The PDK used here is ASAP7 with modified .lib files: the timing, capacitance and power values were changed, while the .lef, .gds and wire RC files are unchanged. All results below are for the modified .lib, and differ from what the original PDK gives.

### src/rtl/pipelined_adder_pkg.sv
// Shared ALU constants for the pipelined adder.
// Holds the default operand/chunk widths, the encoding of the sub pin
// and the signed-overflow helper used by the final pipeline stage.
package pipelined_adder_pkg;

    localparam int DEF_WIDTH = 32;
    localparam int DEF_CHUNK = 16;

    // Encoding of the sub pin.
    localparam logic OP_ADD = 1'b0;
    localparam logic OP_SUB = 1'b1;

    // Two's-complement overflow: both operands share a sign that the result lacks.
    function automatic logic signed_ovf(input logic a_msb, input logic b_msb, input logic s_msb);
        return (a_msb == b_msb) && (s_msb != a_msb);
    endfunction

endpackage

### src/rtl/pipelined_adder_chunk.sv
// adder_chunk: purely combinational W-bit ripple add.
// Ports: a, b (W-bit addends), ci (carry in), s (W-bit sum), co (carry out).
module adder_chunk #(
    parameter int W = 16
) (
    input  logic [W-1:0] a,
    input  logic [W-1:0] b,
    input  logic         ci,
    output logic [W-1:0] s,
    output logic         co
);

    assign {co, s} = {1'b0, a} + {1'b0, b} + {{W{1'b0}}, ci};

endmodule

### src/rtl/pipelined_adder.sv
// pipelined_adder: WIDTH-bit add/subtract split into WIDTH/CHUNK ripple
// chunks, one register stage per chunk, with a valid/ready handshake.
// Ports:
//   clk, rst            clock and synchronous active-high reset
//   in_valid/in_ready   operand handshake (in_ready is combinational)
//   in1, in2, cIn, sub  operands; sub=1 computes in1 - in2 and ignores cIn
//   out_valid/out_ready result handshake
//   sum, cOut, ovf,zero registered result and flags
module pipelined_adder
    import pipelined_adder_pkg::*;
#(
    parameter int WIDTH = DEF_WIDTH,
    parameter int CHUNK = DEF_CHUNK
) (
    input  logic             clk,
    input  logic             rst,
    input  logic             in_valid,
    output logic             in_ready,
    input  logic [WIDTH-1:0] in1,
    input  logic [WIDTH-1:0] in2,
    input  logic             cIn,
    input  logic             sub,
    output logic             out_valid,
    input  logic             out_ready,
    output logic [WIDTH-1:0] sum,
    output logic             cOut,
    output logic             ovf,
    output logic             zero
);

    localparam int STAGES = WIDTH / CHUNK;
    localparam int LAST   = STAGES - 1;

    if (WIDTH % CHUNK != 0) begin : g_bad_cfg
        $error("pipelined_adder: WIDTH must be a multiple of CHUNK");
    end

    logic             en_s;
    logic [WIDTH-1:0] b_eff_s;
    logic             c0_s;
    logic             ovf_r;
    logic             zero_r;

    // Subtraction is A + ~B + 1, so the carry-in is forced high.
    assign b_eff_s = (sub == OP_SUB) ? ~in2 : in2;
    assign c0_s    = (sub == OP_SUB) ? 1'b1 : cIn;

    // The whole pipe advances together; a held result freezes every stage.
    assign en_s     = ~out_valid | out_ready;
    assign in_ready = en_s;

    for (genvar k = 0; k < STAGES; k++) begin : g_stage
        // Operand bits still waiting for their chunk shrink by CHUNK per stage,
        // completed sum bits grow by CHUNK per stage.
        localparam int AW = (STAGES - k) * CHUNK;
        localparam int SW = (k + 1) * CHUNK;

        logic [AW-1:0]    a_src_s;
        logic [AW-1:0]    b_src_s;
        logic             c_src_s;
        logic             v_src_s;
        logic [CHUNK-1:0] chunk_s;
        logic             chunk_co_s;
        logic [SW-1:0]    s_next_s;
        logic [SW-1:0]    s_r;
        logic             c_r;
        logic             v_r;

        if (k == 0) begin : g_head
            assign a_src_s  = in1;
            assign b_src_s  = b_eff_s;
            assign c_src_s  = c0_s;
            assign v_src_s  = in_valid;
            assign s_next_s = chunk_s;
        end else begin : g_tail
            assign a_src_s  = g_stage[k-1].g_skew.a_r;
            assign b_src_s  = g_stage[k-1].g_skew.b_r;
            assign c_src_s  = g_stage[k-1].c_r;
            assign v_src_s  = g_stage[k-1].v_r;
            assign s_next_s = {chunk_s, g_stage[k-1].s_r};
        end

        adder_chunk #(.W(CHUNK)) u_chunk (
            .a  (a_src_s[CHUNK-1:0]),
            .b  (b_src_s[CHUNK-1:0]),
            .ci (c_src_s),
            .s  (chunk_s),
            .co (chunk_co_s)
        );

        // Stage valid, carry and accumulated lower sum chunks.
        always_ff @(posedge clk) begin
            if (rst) begin
                v_r <= 1'b0;
                c_r <= 1'b0;
                s_r <= {SW{1'b0}};
            end else if (en_s) begin
                v_r <= v_src_s;
                c_r <= chunk_co_s;
                s_r <= s_next_s;
            end
        end

        if (k < LAST) begin : g_skew
            logic [AW-CHUNK-1:0] a_r;
            logic [AW-CHUNK-1:0] b_r;

            // Skew registers carry the not-yet-added upper operand chunks forward.
            always_ff @(posedge clk) begin
                if (rst) begin
                    a_r <= {(AW-CHUNK){1'b0}};
                    b_r <= {(AW-CHUNK){1'b0}};
                end else if (en_s) begin
                    a_r <= a_src_s[AW-1:CHUNK];
                    b_r <= b_src_s[AW-1:CHUNK];
                end
            end
        end
    end

    // Flags are derived from the full result as it enters the output register.
    always_ff @(posedge clk) begin
        if (rst) begin
            ovf_r  <= 1'b0;
            zero_r <= 1'b1;
        end else if (en_s) begin
            ovf_r  <= signed_ovf(g_stage[LAST].a_src_s[CHUNK-1],
                                 g_stage[LAST].b_src_s[CHUNK-1],
                                 g_stage[LAST].s_next_s[WIDTH-1]);
            zero_r <= ~|g_stage[LAST].s_next_s;
        end
    end

    assign out_valid = g_stage[LAST].v_r;
    assign sum       = g_stage[LAST].s_r;
    assign cOut      = g_stage[LAST].c_r;
    assign ovf       = ovf_r;
    assign zero      = zero_r;

endmodule

### config.mk
export PLATFORM = asap7
export DESIGN_NAME = pipelined_adder
export DESIGN_NICKNAME = d
export VERILOG_FILES = /design/src/rtl/pipelined_adder_pkg.sv /design/src/rtl/pipelined_adder_chunk.sv /design/src/rtl/pipelined_adder.sv
export SDC_FILE = /design/constraint.sdc
export NUM_CORES = 1
export LEC_CHECK = 0
export BC_NLDM_LIB_FILES = /design/modified/asap7sc7p5t_AO_RVT_FF_nldm_211120.lib /design/modified/asap7sc7p5t_INVBUF_RVT_FF_nldm_220122.lib /design/modified/asap7sc7p5t_OA_RVT_FF_nldm_211120.lib /design/modified/asap7sc7p5t_SIMPLE_RVT_FF_nldm_211120.lib /design/modified/asap7sc7p5t_SEQ_RVT_FF_nldm_220123.lib
export BUFFER_PORTS_ARGS = -buffer_cell BUFx2_ASAP7_75t_R
export CAP_MARGIN = 20
export CORE_ASPECT_RATIO = 0.75
export CORE_MARGIN = 1
export CORE_UTILIZATION = 40
export CORNER = BC
export CTS_CLUSTER_DIAMETER = 8
export DETAILED_ROUTE_END_ITERATION = 8
export PLACE_DENSITY = 0.63
export SLEW_MARGIN = 5
export SYNTH_ARGS = -nofsm -noshare
export SYNTH_HDL_FRONTEND = slang
export SYNTH_SLANG_ARGS = --single-unit
### constraint.sdc
# times in ps, capacitances in fF
create_clock -name clk -period 938 [get_ports clk]
set_input_delay 140.7 -clock clk [delete_from_list [all_inputs] [get_ports clk]]
set_output_delay 140.7 -clock clk [all_outputs]
set_load 5 [all_outputs]
### asap7_excerpts/config.mk
# From asap7/config.mk (excerpt)
# A value set with ?= is a default, which the design's own settings replace.
export DONT_USE_CELLS          = *x1p*_ASAP7* *xp*_ASAP7*
export DONT_USE_CELLS          += SDF* ICG*
export IO_PLACER_H             ?= M4
export IO_PLACER_V             ?= M5
export MIN_ROUTING_LAYER       ?= M2
export MIN_CLK_ROUTING_LAYER   ?= M4
export MAX_ROUTING_LAYER       ?= M7
### asap7_excerpts/tech.lef
# From asap7/lef/asap7_tech_1x_201209.lef (excerpt)
LAYER M2
  TYPE ROUTING ;
  DIRECTION HORIZONTAL ;
  WIDTH 0.018 ;
  PITCH 0.045 0.036 ;
END M2
LAYER M3
  TYPE ROUTING ;
  DIRECTION VERTICAL ;
  PITCH 0.036 ;
  WIDTH 0.018 ;
END M3
LAYER M4
  TYPE ROUTING ;
  DIRECTION HORIZONTAL ;
  PITCH 0.048 ;
  WIDTH 0.024 ;
END M4
LAYER M5
  TYPE ROUTING ;
  DIRECTION VERTICAL ;
  PITCH 0.048 ;
  WIDTH 0.024 ;
END M5
LAYER M6
  TYPE ROUTING ;
  DIRECTION HORIZONTAL ;
  PITCH 0.064 ;
  WIDTH 0.032 ;
END M6
LAYER M7
  TYPE ROUTING ;
  DIRECTION VERTICAL ;
  PITCH 0.064 ;
  WIDTH 0.032 ;
  TYPE ROUTING ;
  DIRECTION VERTICAL ;
END M7
# From asap7/lef/asap7sc7p5t_28_R_1x_220121a.lef (excerpt)
SITE asap7sc7p5t
  CLASS CORE ;
  SIZE 0.054 BY 0.270 ;
END asap7sc7p5t
### asap7_excerpts/setRC.tcl
# From asap7/setRC.tcl (excerpt)
# Resistance in kohm and capacitance in fF, per um of wire. Final timing uses extracted values instead.
set_layer_rc -layer M2 -resistance 4.62311E-02 -capacitance 1.84542E-01
set_layer_rc -layer M3 -resistance 3.63251E-02 -capacitance 1.53955E-01
set_layer_rc -layer M4 -resistance 2.03083E-02 -capacitance 1.89434E-01
set_layer_rc -layer M5 -resistance 1.93005E-02 -capacitance 1.71593E-01
set_layer_rc -layer M6 -resistance 1.18619E-02 -capacitance 1.76146E-01
set_layer_rc -layer M7 -resistance 1.25311E-02 -capacitance 1.47030E-01
set_wire_rc -signal -resistance 3.23151E-02 -capacitance 1.73323E-01
set_wire_rc -clock -resistance 5.13971E-02 -capacitance 1.44549E-01
### asap7_excerpts/modified/cells.lib
/* modified .lib (not the original values) */
/* An excerpt, not the whole library; the values are the modified ones that the flow read. Cells:
   for some kinds of gate, the type with the most total area after synthesis (run 1). Some cells of
   the worst setup path after synthesis (run 1) are included. Delay tables are given for some arcs
   of that path, cut to the rows and columns near its slews and loads. Of an arc's conditions, only
   those that set its delay on the path are kept. Further tables are examples, with their first few
   index points only. All files have the units and conditions of the first. Other cells, attributes
   and tables are omitted. */
/* /design/modified/asap7sc7p5t_AO_RVT_FF_nldm_211120.lib (modified) */
library (asap7sc7p5t_AO_RVT_FF_nldm_211120) {
  delay_model : table_lookup;
  capacitive_load_unit (1,ff);
  leakage_power_unit : "1pW";
  time_unit : "1ps";
  voltage_unit : "1V";
  nom_voltage : 0.77;
  lu_table_template (delay_template_7x7_x1) {
    variable_1 : input_net_transition;
    variable_2 : total_output_net_capacitance;
  }
  cell (AO21x1_ASAP7_75t_R) {
    area : 0.08748;
    leakage_power () {
      value : 45.1083;
    }
    pin (Y) {
      direction : output;
      function : "(A1 * A2) + (B)";
      max_capacitance : 46.08;
    }
    pin (A1) {
      direction : input;
      capacitance : 0.75021;
    }
    pin (A2) {
      direction : input;
      capacitance : 0.767349;
    }
    pin (B) {
      direction : input;
      capacitance : 0.7677;
    }
  }
  cell (AO221x1_ASAP7_75t_R) {
    area : 0.1458;
    pin (Y) {
      direction : output;
      function : "(A1 * A2) + (B1 * B2) + (C)";
      max_capacitance : 46.08;
      timing () {
        related_pin : "B2";
        timing_sense : positive_unate;
        timing_type : combinational;
        when : "(A1 * !A2 * B1 * !C)";
        cell_fall (delay_template_7x7_x1) {
          index_1 ("20, 40");
          index_2 ("1.44, 2.88, 5.76");
          values ( \
            "38.9341, 45.2183, 56.1832", \
            "46.1633, 52.5678, 63.5762" \
          );
        }
      }
    }
    pin (A1) {
      direction : input;
      capacitance : 0.634522;
    }
    pin (A2) {
      direction : input;
      capacitance : 0.593157;
    }
    pin (B1) {
      direction : input;
      capacitance : 0.690226;
    }
    pin (B2) {
      direction : input;
      capacitance : 0.650479;
    }
    pin (C) {
      direction : input;
      capacitance : 0.646639;
    }
  }
}
/* /design/modified/asap7sc7p5t_INVBUF_RVT_FF_nldm_220122.lib (modified) */
library (asap7sc7p5t_INVBUF_RVT_FF_nldm_211120) {
  lu_table_template (delay_template_7x7_x1) {
    variable_1 : input_net_transition;
    variable_2 : total_output_net_capacitance;
  }
  cell (BUFx2_ASAP7_75t_R) {
    area : 0.0729;
    leakage_power () {
      value : 40.0102;
    }
    pin (Y) {
      direction : output;
      function : "A";
      max_capacitance : 92.16;
    }
    pin (A) {
      direction : input;
      capacitance : 0.652057;
    }
  }
  cell (BUFx3_ASAP7_75t_R) {
    area : 0.08748;
    pin (Y) {
      direction : output;
      function : "A";
      max_capacitance : 92.16;
      timing () {
        related_pin : "A";
        timing_sense : positive_unate;
        timing_type : combinational;
        cell_rise (delay_template_7x7_x1) {
          index_1 ("20, 40, 80");
          index_2 ("5.76, 11.52, 23.04");
          values ( \
            "33.8547, 42.5931, 59.6702", \
            "39.9404, 48.8321, 65.8334", \
            "47.9224, 56.8479, 73.9513" \
          );
        }
      }
    }
    pin (A) {
      direction : input;
      capacitance : 0.78367;
    }
  }
  cell (INVx1_ASAP7_75t_R) {
    area : 0.04374;
    leakage_power () {
      value : 12.068;
    }
    pin (Y) {
      direction : output;
      function : "!A";
      max_capacitance : 46.08;
      timing () {
        related_pin : "A";
        timing_sense : negative_unate;
        timing_type : combinational;
        cell_rise (delay_template_7x7_x1) {
          index_1 ("5, 10, 20");
          index_2 ("0.72, 1.44");
          values ( \
            "8.18542, 11.2978", \
            "10.5148, 13.9481", \
            "13.8113, 18.3718" \
          );
        }
      }
    }
    pin (A) {
      direction : input;
      capacitance : 0.608507;
    }
  }
}
/* /design/modified/asap7sc7p5t_OA_RVT_FF_nldm_211120.lib (modified) */
library (asap7sc7p5t_OA_RVT_FF_nldm_211120) {
  lu_table_template (delay_template_7x7_x1) {
    variable_1 : input_net_transition;
    variable_2 : total_output_net_capacitance;
  }
  power_lut_template (power_template_7x7_x1) {
    variable_1 : input_transition_time;
    variable_2 : total_output_net_capacitance;
  }
  cell (OA211x2_ASAP7_75t_R) {
    area : 0.11664;
    leakage_power () {
      value : 43.948;
    }
    pin (Y) {
      direction : output;
      function : "(A1 * B * C) + (A2 * B * C)";
      max_capacitance : 92.16;
      timing () {
        related_pin : "A2";
        timing_sense : positive_unate;
        timing_type : combinational;
        cell_rise (delay_template_7x7_x1) {
          index_1 ("10, 20, 40");
          index_2 ("1.44, 2.88");
          values ( \
            "20.314, 23.2034", \
            "23.1748, 26.0446", \
            "27.383, 30.3253" \
          );
        }
      }
      internal_power () {
        related_pin : "C";
        when : "(!A1 * A2 * B)";
        rise_power (power_template_7x7_x1) {
          index_1 ("5, 10");
          index_2 ("1.44, 2.88, 5.76");
          values ( \
            "0.312014, 0.32017, 0.332725", \
            "0.30912, 0.317001, 0.329663" \
          );
        }
      }
    }
    pin (A1) {
      direction : input;
      capacitance : 0.595283;
    }
    pin (A2) {
      direction : input;
      capacitance : 0.627461;
    }
    pin (B) {
      direction : input;
      capacitance : 0.480719;
    }
    pin (C) {
      direction : input;
      capacitance : 0.491987;
    }
  }
}
/* /design/modified/asap7sc7p5t_SIMPLE_RVT_FF_nldm_211120.lib (modified) */
library (asap7sc7p5t_SIMPLE_RVT_FF_nldm_250407) {
  lu_table_template (delay_template_7x7) {
    variable_1 : input_net_transition;
    variable_2 : total_output_net_capacitance;
  }
  power_lut_template (power_template_7x7) {
    variable_1 : input_transition_time;
    variable_2 : total_output_net_capacitance;
  }
  cell (AND2x2_ASAP7_75t_R) {
    area : 0.08748;
    cell_leakage_power : 41.1253;
    leakage_power () {
      value : 41.1253;
    }
    pin (Y) {
      direction : output;
      function : "(A * B)";
      max_capacitance : 92.16;
      timing () {
        related_pin : "B";
        timing_sense : positive_unate;
        timing_type : combinational;
        cell_fall (delay_template_7x7) {
          index_1 ("20, 40, 80, 160");
          index_2 ("1.44, 2.88, 5.76");
          values ( \
            "22.7112, 25.4072, 30.0545", \
            "28.5313, 31.3978, 36.1624", \
            "36.7598, 39.8488, 44.8616", \
            "48.5631, 52.0375, 57.3588" \
          );
        }
      }
    }
    pin (A) {
      direction : input;
      capacitance : 0.588148;
    }
    pin (B) {
      direction : input;
      capacitance : 0.600091;
    }
  }
  cell (MAJx2_ASAP7_75t_R) {
    area : 0.13122;
    cell_leakage_power : 74.1345;
    leakage_power () {
      value : 74.1345;
    }
    pin (Y) {
      direction : output;
      function : "(A * B) + (A * C) + (B * C)";
      max_capacitance : 92.16;
      timing () {
        related_pin : "C";
        timing_sense : positive_unate;
        timing_type : combinational;
        when : "(!A * B)";
        cell_fall (delay_template_7x7) {
          index_1 ("10, 20, 40");
          index_2 ("1.44, 2.88");
          values ( \
            "31.6657, 35.5308", \
            "35.3782, 39.235", \
            "41.367, 45.3266" \
          );
        }
      }
    }
    pin (A) {
      direction : input;
      capacitance : 0.574277;
    }
    pin (B) {
      direction : input;
      capacitance : 1.08811;
    }
    pin (C) {
      direction : input;
      capacitance : 0.937042;
    }
  }
  cell (NAND2x1_ASAP7_75t_R) {
    area : 0.08748;
    cell_leakage_power : 42.3532;
    leakage_power () {
      value : 42.3532;
    }
    pin (Y) {
      direction : output;
      function : "(!A) + (!B)";
      max_capacitance : 46.08;
      timing () {
        related_pin : "A";
        timing_sense : negative_unate;
        timing_type : combinational;
        cell_rise (delay_template_7x7) {
          index_1 ("5, 10");
          index_2 ("0.72, 1.44, 2.88");
          values ( \
            "9.30593, 11.7086, 16.3792", \
            "11.2728, 13.6898, 18.3922" \
          );
        }
      }
      internal_power () {
        related_pin : "B";
        rise_power (power_template_7x7) {
          index_1 ("5, 10, 20");
          index_2 ("0.72, 1.44");
          values ( \
            "0.297841, 0.325636", \
            "0.271648, 0.295764", \
            "0.262389, 0.276815" \
          );
        }
      }
    }
    pin (A) {
      direction : input;
      capacitance : 1.23004;
    }
    pin (B) {
      direction : input;
      capacitance : 1.23183;
    }
  }
  cell (NOR2x1_ASAP7_75t_R) {
    area : 0.08748;
    cell_leakage_power : 24.7714;
    leakage_power () {
      value : 24.7714;
    }
    pin (Y) {
      direction : output;
      function : "(!A * !B)";
      max_capacitance : 46.08;
      timing () {
        related_pin : "A";
        timing_sense : negative_unate;
        timing_type : combinational;
        cell_rise (delay_template_7x7) {
          index_1 ("5, 10, 20");
          index_2 ("0.72, 1.44");
          values ( \
            "8.44325, 10.794", \
            "9.95984, 12.3856", \
            "11.9137, 14.8059" \
          );
        }
      }
    }
    pin (A) {
      direction : input;
      capacitance : 1.28554;
    }
    pin (B) {
      direction : input;
      capacitance : 1.30294;
    }
  }
  cell (OR2x2_ASAP7_75t_R) {
    area : 0.08748;
    cell_leakage_power : 85.4392;
    leakage_power () {
      value : 85.4392;
    }
    pin (Y) {
      direction : output;
      function : "(A) + (B)";
      max_capacitance : 92.16;
    }
    pin (A) {
      direction : input;
      capacitance : 0.683202;
    }
    pin (B) {
      direction : input;
      capacitance : 0.68073;
    }
  }
  cell (OR3x1_ASAP7_75t_R) {
    area : 0.08748;
    pin (Y) {
      direction : output;
      function : "(A) + (B) + (C)";
      max_capacitance : 46.08;
      timing () {
        related_pin : "B";
        timing_sense : positive_unate;
        timing_type : combinational;
        cell_fall (delay_template_7x7) {
          index_1 ("10, 20, 40");
          index_2 ("0.72, 1.44, 2.88");
          values ( \
            "30.4122, 34.2489, 40.6285", \
            "33.7122, 37.5457, 43.9391", \
            "38.9813, 42.941, 49.5436" \
          );
        }
      }
    }
    pin (A) {
      direction : input;
      capacitance : 0.777897;
    }
    pin (B) {
      direction : input;
      capacitance : 0.729693;
    }
    pin (C) {
      direction : input;
      capacitance : 0.769059;
    }
  }
  cell (XNOR2x2_ASAP7_75t_R) {
    area : 0.16038;
    cell_leakage_power : 106.512;
    leakage_power () {
      value : 106.512;
    }
    pin (Y) {
      direction : output;
      function : "(A * B) + (!A * !B)";
      max_capacitance : 92.16;
      timing () {
        related_pin : "A";
        timing_sense : negative_unate;
        timing_type : combinational;
        when : "!B";
        cell_fall (delay_template_7x7) {
          index_1 ("40, 80");
          index_2 ("1.44, 2.88");
          values ( \
            "49.1004, 53.103", \
            "56.0435, 60.0377" \
          );
        }
      }
    }
    pin (A) {
      direction : input;
      capacitance : 0.909082;
    }
    pin (B) {
      direction : input;
      capacitance : 0.852046;
    }
  }
}
/* /design/modified/asap7sc7p5t_SEQ_RVT_FF_nldm_220123.lib (modified) */
library (asap7sc7p5t_SEQ_RVT_FF_nldm_220123) {
  lu_table_template (delay_template_7x7) {
    variable_1 : input_net_transition;
    variable_2 : total_output_net_capacitance;
  }
  power_lut_template (passive_power_template_7x1) {
    variable_1 : input_transition_time;
  }
  cell (DFFHQNx1_ASAP7_75t_R) {
    area : 0.2916;
    leakage_power () {
      value : 106.996;
    }
    pin (QN) {
      direction : output;
      function : "IQN";
      max_capacitance : 46.08;
      timing () {
        related_pin : "CLK";
        timing_sense : non_unate;
        timing_type : rising_edge;
        cell_rise (delay_template_7x7) {
          index_1 ("5, 10");
          index_2 ("0.72, 1.44, 2.88");
          values ( \
            "51.3074, 56.371, 64.65", \
            "53.6983, 58.7013, 66.9897" \
          );
        }
      }
    }
    pin (CLK) {
      direction : input;
      capacitance : 0.485469;
      internal_power () {
        when : "(!D * !QN)";
        fall_power (passive_power_template_7x1) {
          index_1 ("5, 10, 20");
          values ( \
            "0.868626, 0.861615, 0.855374" \
          );
        }
      }
    }
    pin (D) {
      direction : input;
      capacitance : 0.577855;
    }
    ff (IQN,IQNN) {
      clocked_on : "CLK";
      next_state : "!D";
    }
  }
}
# results with the modified .lib
# Yosys cells after proc, flatten, opt, wreduce, memory -nomap -nowiden
# Cells that the tools add are included.
# W data, S select, Z words.
[totals]
latchBits = 0
mem_bits_rw = 0
ff_bits = 86
elab_cells = 24
in_bits = 70
out_inout_bits = 37
memories = 0
rom_bits = 0
[classes]
n_mux = 2
reduce_logical = 3
multipliers = 0
magnitude_cmp = 0
eq_ne = 2
n_div = 0
n_addsub = 4
n_bitwise = 3
shift = 0
[op_table]
columns = ["op", "n"]
rows = [
  ["$add A16 B16 Y17", 2],
  ["$add A17 B1 Y17", 2],
  ["$mux W32", 1],
  ["$not A32 Y32", 1],
  ["$reduce_or A32 Y1", 1],
  ["$eq A1 B1 Y1", 1],
  ["$logic_and A1 B1 Y1", 1],
  ["$logic_not A1 Y1", 1],
  ["$mux W1", 1],
  ["$ne A1 B1 Y1", 1],
  ["$not A1 Y1", 1],
  ["$or A1 B1 Y1", 1],
]

# Depth between registers and ports, before layout
# Gate-level depths: netlist (run 1).
[logic_depth]
word_depth = 4
mapped_depth = 18
ltp_nobuf = 15

# By module
# From an unflattened synthesis (run 1), not the netlist that was laid out.
[unflattened]
hier_cells = 646
hier_area_um2 = 83.427
[by_module_without_submodules]
columns = ["mod", "area_each_um2", "seq_area_each_um2", "instances", "cells_each"]
rows = [
  ["pipelined_adder", 55.287, 25.078, 1, 412],
  ["adder_chunk", 14.070, 0.000, 2, 117],
]

# Worst setup path before layout (run 1)
# Ideal clock, no wire load.
[synth_path]
path_type = "in2reg"
start = "input sub"
end = "register g_stage[0].s_r[14]"
n_path_buf = 5
setup_ps = 23.2
arrival_ps = 821.0
cell_stages = 18
slack_ps = 93.8
path_cell_list = "BUFx6f -> BUFx3 -> BUFx4f -> BUFx2 -> BUFx2 -> XNOR2x2 -> FAx1 -> FAx1 -> AND2x2 -> MAJx2 -> OR3x1 -> AO221x1 -> AO21x2 -> AOI221x1 -> AO32x1 -> OA211x2 -> XOR2x2 -> OA211x2"
[synth_via]
elab_chain_len = 3
word_cells_on_any_way = 4
[synth_rtl]
columns = ["element", "line", "source"]
rows = [
  ["start, declared", "pipelined_adder.sv:22", "input logic sub,"],
  ["$mux W32", "pipelined_adder.sv:45", "assign b_eff_s = (sub == OP_SUB) ? ~in2 : in2;"],
  ["$add A16 B16 Y17", "pipelined_adder_chunk.sv:13", "assign {co, s} = {1'b0, a} + {1'b0, b} + {{W{1'b0}}, ci};"],
  ["$add A17 B1 Y17 (*)", "pipelined_adder_chunk.sv:13", ""],
  ["end signal, assigned", "pipelined_adder.sv:96", "s_r <= {SW{1'b0}};"],
  ["end signal, assigned", "pipelined_adder.sv:100", "s_r <= s_next_s;"],
  ["end, declared", "pipelined_adder.sv:65", "logic [SW-1:0] s_r;"],
]
# Every way passes the cells marked *; elsewhere a longest branch is shown, timed or not.
# A chain may end at the register's enable or synchronous reset.

# Worst setup path in the final report (run 1)
# Same ends and word-level chain as after synthesis.

# The excerpt's cells in the synthesized netlist (run 1)
[synth_cells_by_type]
columns = ["cell", "n", "area_um2"]
rows = [
  ["DFFHQNx1", 86, 25.078],
  ["OA211x2", 90, 10.498],
  ["NAND2x1", 95, 8.311],
  ["XNOR2x2", 46, 7.377],
  ["MAJx2", 27, 3.543],
  ["INVx1", 74, 3.237],
  ["BUFx2", 31, 2.260],
  ["NOR2x1", 21, 1.837],
  ["AND2x2", 20, 1.750],
  ["AO21x1", 18, 1.575],
  ["OR2x2", 18, 1.575],
  ["OR3x1", 10, 0.875],
  ["AO221x1", 2, 0.292],
  ["BUFx3", 1, 0.087],
  ["types not in the excerpt (29)", 123, 17.306],
  ["all cells", 662, 85.599],
]

# Worst setup path after synthesis (run 1), arc by arc
# Ideal clock, no wire load.
[synth_launch]
path_type = "in2reg"
port_arrival_ps = 140.7
[synth_arcs]
columns = ["cell", "pins", "edge_in_out", "input_transition_ps", "load_fF", "arc_delay_ps", "t_out_ps"]
rows = [
  ["BUFx6f", "A -> Y", "rise -> rise", 0.0, 12.15, 24.2, 164.9],
  ["BUFx3", "A -> Y", "rise -> rise", 25.7, 7.32, 38.0, 202.9],
  ["BUFx4f", "A -> Y", "rise -> rise", 30.0, 7.96, 36.8, 239.7],
  ["BUFx2", "A -> Y", "rise -> rise", 25.8, 8.18, 46.2, 285.9],
  ["BUFx2", "A -> Y", "rise -> rise", 45.4, 8.32, 52.2, 338.1],
  ["XNOR2x2", "A -> Y", "rise -> fall", 46.8, 1.95, 51.7, 389.8],
  ["FAx1", "B -> CON", "fall -> rise", 16.5, 3.97, 53.7, 443.5],
  ["FAx1", "CI -> CON", "rise -> fall", 92.7, 2.51, 57.9, 501.3],
  ["AND2x2", "B -> Y", "fall -> fall", 76.4, 0.94, 35.0, 536.3],
  ["MAJx2", "C -> Y", "fall -> fall", 10.3, 2.14, 33.6, 569.9],
  ["OR3x1", "B -> Y", "fall -> fall", 16.6, 1.84, 38.2, 608.1],
  ["AO221x1", "B2 -> Y", "fall -> fall", 21.1, 1.89, 41.3, 649.4],
  ["AO21x2", "A2 -> Y", "fall -> fall", 21.6, 2.50, 34.5, 683.9],
  ["AOI221x1", "A1 -> Y", "fall -> rise", 16.0, 2.69, 29.6, 713.5],
  ["AO32x1", "A3 -> Y", "rise -> rise", 46.4, 0.49, 30.5, 744.0],
  ["OA211x2", "C -> Y", "rise -> rise", 12.8, 1.44, 21.6, 765.6],
  ["XOR2x2", "A -> Y", "rise -> rise", 10.3, 0.63, 36.8, 802.3],
  ["OA211x2", "A2 -> Y", "rise -> rise", 10.5, 0.58, 18.7, 821.0],
]
[synth_capture]
arrival_ps = 821.0
required_ps = 914.8
slack_ps = 93.8

# results with the modified .lib
==> run_results.csv, run 1 <==
group,metric,value,unit
status,status,"finished with violations",
status,failed_checks,"max-slew violations",
final_layout,multiInputGateArea,54.33,sq um
die,fp-row-count,46,
final_layout,seq_area,25.08,sq um
die,die_y,14.67,um
final_layout,syn2layout_area_growth,12.18,%
worst_setup_path,critPathCaptureType,"flip-flop",
sta,rsz0062_at_grt,"no",
synth,synth_nets,736,
clock_network,cts_max_level,3,
place,io_buffer_count,106,
clock_network,numCtsBuffers,9,
clock_network,cts.repair.resized,0,
grt,grt_pass1_vias,5421,
clock_network,clk_path_buf_depth,2,
synth,yosys.area.top_type_share,29.30,%
worst_setup_path,path_class,"input port to flip-flop",
grt,grt_max_degree,105,
final_layout,nFillCells,1037,
clock_network,clockRootBuffer,"BUFx4",
die,start_util,40.91,%
routing,detail_route.wl_per_cell,1.999,um
synth,yosys_warnings,1,
synth,synthFlopType,"DFFHQNx1",
routing,vias,5978,
synth,ys_types,43,
synth,synth_area,85.60,sq um
die,dieArea,277.1,sq um
clock_network,cts.sinks,86,
pwr,peakVddDrop,0.001590,V
worst_setup_path,arrival,774,ps
synth,postSynthAreaPerCell,0.1293,sq um
sta,finalCriticalPeriod,703.1,ps
worst_setup_path,worstSetupStartpointType,"input port",
clock_network,clock_latency,87,ps
sta,relSlewSlack,-3.916,%
sta,finalSetupViolations,0,
place,place_hpwl,1.316,mm
die,core_area,209.3,sq um
routing,vias_per_cell,7.075,
pwr,power_leakage,0.03881,uW
grt,gr-total-overflow,0,
worst_hold_path,hold_path_class,"flip-flop to flip-flop",
sta,tightestPinTransition,332.5,ps
worst_setup_path,path_max_fanout,41,
die,pin_count,107,
worst_setup_path,rrSetupSlack,414,ps
run,max-cap-violations,0,
worst_setup_path,required,1009,ps
synth,syn_inst,662,
sta,finClkSkew,5.259,ps
sta,layout_worst_path_cycle_share,74.96,%
die,die_x,18.89,um
place,gp_congestion,0.5405,
final_layout,nets,822,
routing,routed_wirelength,1.689,mm
sta,tns,0,ps
grt,grt_pass1_wl,2.661,mm
sta,fmax,1422,MHz
routing,drc,0,
synth,synth_area_leaders,"DFFHQNx1, OA211x2, NAND2x1, XNOR2x2, XOR2x2",
clock_network,cts.clk_slew.worst_paths,33,ps
routing,dr.pass1.iters,3,
clock_network,cts_hold_buf,0,
routing,postRouteAntennaNets,0,
pwr,power_density,5475,nW/um^2
clock_network,cts_setup_buffers,0,
synth,ys_ff_latch,86,
final_layout,final_util,45.89,%
grt,grt_usage,7.414,%
synth,postSynth.asyncResetShare,0,%
sta,slew_violations,27,
synth,synth_top_cell_by_area,"DFFHQNx1",
final_layout,drive_gt1_share,53.39,%
clock_network,cts_tree,"done",
routing,drt_first_iter_violations,159,
synth,seq_area_frac_synth,29.30,%
sta,hold_violations,0,
final_layout,num_antenna_cells,0,
## sequential cells by signal, indices dropped and copies added, names as in the netlist, 16 cells and up
signal and cells:
g_stage.s_r 16, g_stage.g_skew.a_r 16, g_stage.g_skew.b_r 16, sum 32
## layer usage
layer | global-route usage, % | routed length, um | up-vias | share of wire (%)
M3 | 12.43 | 696 | 282 | 41
M6 | 0 | 0 | 0 | 0
M1 | - | - | 2399 | -
M4 | 2.546 | 128 | 62 | 7.6
M5 | 2.074 | 61 | 0 | 3.6
M7 | 0 | 0 | - | 0
M2 | 19.31 | 802 | 3235 | 47
## through the flow
stage	area, sq um	hold WS [ps]	power [uW]	worst slack (ps)	instances
after floorplan	85.60	59.95	365.1	93.81	662
after global placement	93.65	61.87	398.2	158.6	829
final	96.02	65.49	525.7	234.9	845
after detailed placement	93.65	62.51	399.3	146.9	829
after global routing	96.02	65.65	538.8	216.6	845
after CTS	96.02	65.89	527.2	243.0	845
## cell families (layout without fill, tap and decap cells)
kind of cell / Yosys count / in the layout / share of synthesized area [%]
xor+xnor: 90 / 90 / 16.88
flops: 86 / 86 / 29.30
fa+ha+maj: 31 / 31 / 5.093
compound gates: 157 / 157 / 21.50
buf+inv: 110 / 201 / 7.307
simple gates: 188 / 188 / 19.93
## critical path, cell delays in order
cell and delay [ps]:
BUFx2 51, BUFx3 94, XOR2x2 78, FAx1 47, AND2x2 33, MAJx2 31, OR3x1 27, AO221x1 36
AO21x2 34, AOI221x1 39, AO32x1 47, OA211x2 30, XOR2x2 37, OA211x2 19
## Yosys cell counts (all sizes together) (2+ instances only)
| master | count |
|---|---|
| NAND2 | 95 |
| OA211 | 90 |
| DFFHQN | 86 |
| INV | 75 |
| XNOR2 | 47 |
| XOR2 | 43 |
| BUF | 35 |
| MAJ | 27 |
| NOR2 | 21 |
| AND2 | 20 |
| OA21 | 20 |
| AO21 | 19 |
| OR2 | 18 |
| OR3 | 10 |
| AND3 | 6 |
| AND4 | 6 |
| AO22 | 5 |
| AOI21 | 5 |
| AO221 | 4 |
| FA | 4 |
| NAND3 | 3 |
| OR4 | 3 |
| AND5 | 2 |
| AO31 | 2 |
| AO32 | 2 |
| AOI221 | 2 |
| NOR3 | 2 |
| OAI21 | 2 |
| OR5 | 2 |
## final cells by class
type | count | area share, %
clock buffer | 13 | 2.111
sequential | 86 | 26.12
clock inverter | 3 | 0.3644
tap | 92 | 2.794
timing repair buffer | 110 | 8.473
inverter | 75 | 3.568
multi-input combinational | 466 | 56.57
## placed cells by master (no fill, tap or decap), types with 3 or more instances in the layout
master,n
BUFx2,106
NAND2x1,95
OA211x2,90
DFFHQNx1,86
INVx1,72
XNOR2x2,46
XOR2x2,43
MAJx2,27
NOR2x1,20
AND2x2,20
OA21x2,20
AO21x1,18
OR2x2,18
OR3x1,10
BUFx4,9
AND3x1,6
AND4x1,6
AOI21x1,5
AO22x1,5
FAx1,4
OR4x1,3
NAND3x1,3
BUFx16f,3
INVx6,3
BUFx3,3
## power by group
part	internal, uW	switching, uW
registers	192	16.2
logic	108	76.6
clock network	79.2	53.0
total	380	146
## worst paths after layout
kind	start	end	cells after the start
max	sub	g_stage[0].s_r[14]	14
min	g_stage[0].v_r	out_valid	1
max reg2reg	g_stage[0].g_skew.a_r[0]	zero	13
min reg2reg	g_stage[0].v_r	out_valid	1
Power figures use the tool's default switching activity.
==> inputs of run 2 (changes only) <==
==> constraint.sdc (replaced) <==
# times in ps, capacitances in fF
create_clock -name clk -period 689 [get_ports clk]
set_input_delay 103.35 -clock clk [delete_from_list [all_inputs] [get_ports clk]]
set_output_delay 103.35 -clock clk [all_outputs]
set_load 5 [all_outputs]
# results with the modified .lib
==> run 2 against run 1 <==
The flow now finishes without violations. Clock skew increased by 0.080 ps. First-iteration DRC count is 8.8% lower. Setup slack worse by 93 ps. Sequential power is 36% higher. Register-to-register slack worse by 250 ps. Utilization up 0.13 points. Wire length unchanged. Cell count up 0.12%. Non-clock buffer count rose by 1. Via count is 0.13% higher. Die area is the same. Largest cell class unchanged. Largest power group unchanged.
==> run_results.csv, run 2 (same netlist as run 1, synthesis figures left out) <==
group,metric,value,unit
clock_network,cts_max_level,3,
sta,worst_slack,141.4,ps
grt,grt_pass1_vias,5468,
routing,postRouteAntennaNets,0,
die,fp-row-count,46,
sta,layout_worst_path_cycle_share,79.47,%
worst_setup_path,required,759,ps
die,start_util,40.91,%
place,place_hpwl,1.304,mm
die,dieArea,277.1,sq um
final_layout,syn2layout_area_growth,12.49,%
final_layout,final_cell_mix,"BUFx2, NAND2x1, OA211x2",
clock_network,cts_setup_buffers,0,
routing,drt_first_iter_violations,145,
routing,dr.pass1.iters,4,
grt,grt_usage,7.349,%
routing,dr_wl_m3,699,um
clock_network,cts_tree,"done",
pwr,finalPower,708.2,uW
final_layout,layoutNonFillerInstCount,846,
clock_network,cts.clk_slew.worst_paths,35,ps
routing,routed_wirelength,1.689,mm
grt,grt_pass1_wl,2.634,mm
sta,finalSetupViolations,0,
final_layout,drive_gt1_share,53.45,%
sta,rsz0062_at_grt,"no",
worst_setup_path,path_max_fanout,4,
clock_network,clockRootBuffer,"BUFx4",
final_layout,largest_reg_flops,32,
final_layout,num_antenna_cells,0,
clock_network,cts.sinks,86,
status,status,"finished clean",
worst_setup_path,path_class,"input port to flip-flop",
sta,hold_violations,0,
pwr,power_density,7355,nW/um^2
pwr,power_leakage,0.03885,uW
routing,top_layer_used,"M5",
place,dpl.cell_count,830,
worst_setup_path,worstRegToRegCells,13,
routing,dr_wl_m4,136,um
place,io_buffer_count,106,
worst_setup_path,arrival,618,ps
pwr,peakVddDrop,0.002122,V
routing,drc,0,
sta,slew_violations,0,
die,core_area,209.3,sq um
clock_network,cts_hold_buf,0,
final_layout,final_common_cell,"BUFx2",
grt,gr-total-overflow,0,
routing,vias,5986,
worst_hold_path,hold_path_depth,2,
final_layout,nFillCells,1063,
routing,drt-m2-wl,789,um
worst_setup_path,critPathCaptureType,"flip-flop",
routing,vias_per_cell,7.076,
run,max-cap-violations,0,
grt,grt_max_degree,105,
place,gp_congestion,0.5187,
die,pin_count,107,
clock_network,clock_latency,87,ps
clock_network,clk_path_buf_depth,2,
clock_network,numCtsBuffers,9,
routing,detail_route.wl_per_cell,1.996,um
die,die_y,14.67,um
sta,finClkSkew,5.339,ps
sta,relSlewSlack,25.37,%
sta,fmax,1826,MHz
clock_network,cts.repair.resized,0,
sta,finalCriticalPeriod,547.6,ps
place,dp_worst_setup_slack,47.88,ps
sta,tightestPinTransition,238.8,ps
final_layout,nets,823,
worst_hold_path,hold_path_class,"input port to flip-flop",
die,die_x,18.89,um
worst_setup_path,worstSetupStartpointType,"input port",
[run 2: final timing paths]
| check | start | endpoint | slack [ps] |
|---|---|---|---|
| setup / recovery | sub | g_stage[0].s_r[14] | 141 |
| hold reg to reg | g_stage[0].v_r | out_valid | 61 |
| hold / removal | in1[26] | g_stage[0].g_skew.a_r[10] | 34 |
| setup reg to reg | g_stage[0].g_skew.a_r[0] | zero | 159 |
[run 2: final cells by class]
type                            count  area, sq um  share of cell area (%)
Clock buffer                       12        1.881                   1.953
Inverter                           75        3.426                   3.558
Multi-Input combinational cell    466        54.33                   56.42
Sequential cell                    86        25.08                   26.04
Tap cell                           92        2.683                   2.786
Clock inverter                      4       0.6124                  0.6360
Timing Repair Buffer              111        8.281                   8.601
[run 2: worst max-delay path, cell delays in order]
cell      delay, ps
BUFx2            25
XNOR2x2          45
FAx1             55
FAx1             52
AND2x2           37
MAJx2            34
OR3x1            40
AO221x1          42
AO21x2           38
AOI221x1         32
AO32x1           32
OA211x2          22
XOR2x2           37
OA211x2          19
[run 2: power breakdown]
group          internal, uW  switching, uW
Sequential              262           22.1
Clock                   101           71.5
Combinational           147            105
Total                   510            198
[run 2: stage by stage]
stage                     cell area (sq um)  hold slack [ps]  util, %  TNS [ps]
after CTS                             96.29            30.80    46.01         0
after floorplan                       86.42            59.95        -    -73.87
after global routing                  96.29            27.95    46.01         0
final                                 96.29            34.11    46.01         0
after global placement                93.79            61.50    44.82         0
after detailed placement              93.79            61.48    44.82         0
[run 2: per-layer routing]
layer | track usage (%) | up-vias
M4 | 2.462 | 67
M3 | 12.55 | 279
M2 | 18.87 | 3240
M6 | 0 | 0
M5 | 2.104 | 0
M1 | - | 2400
M7 | 0 | -
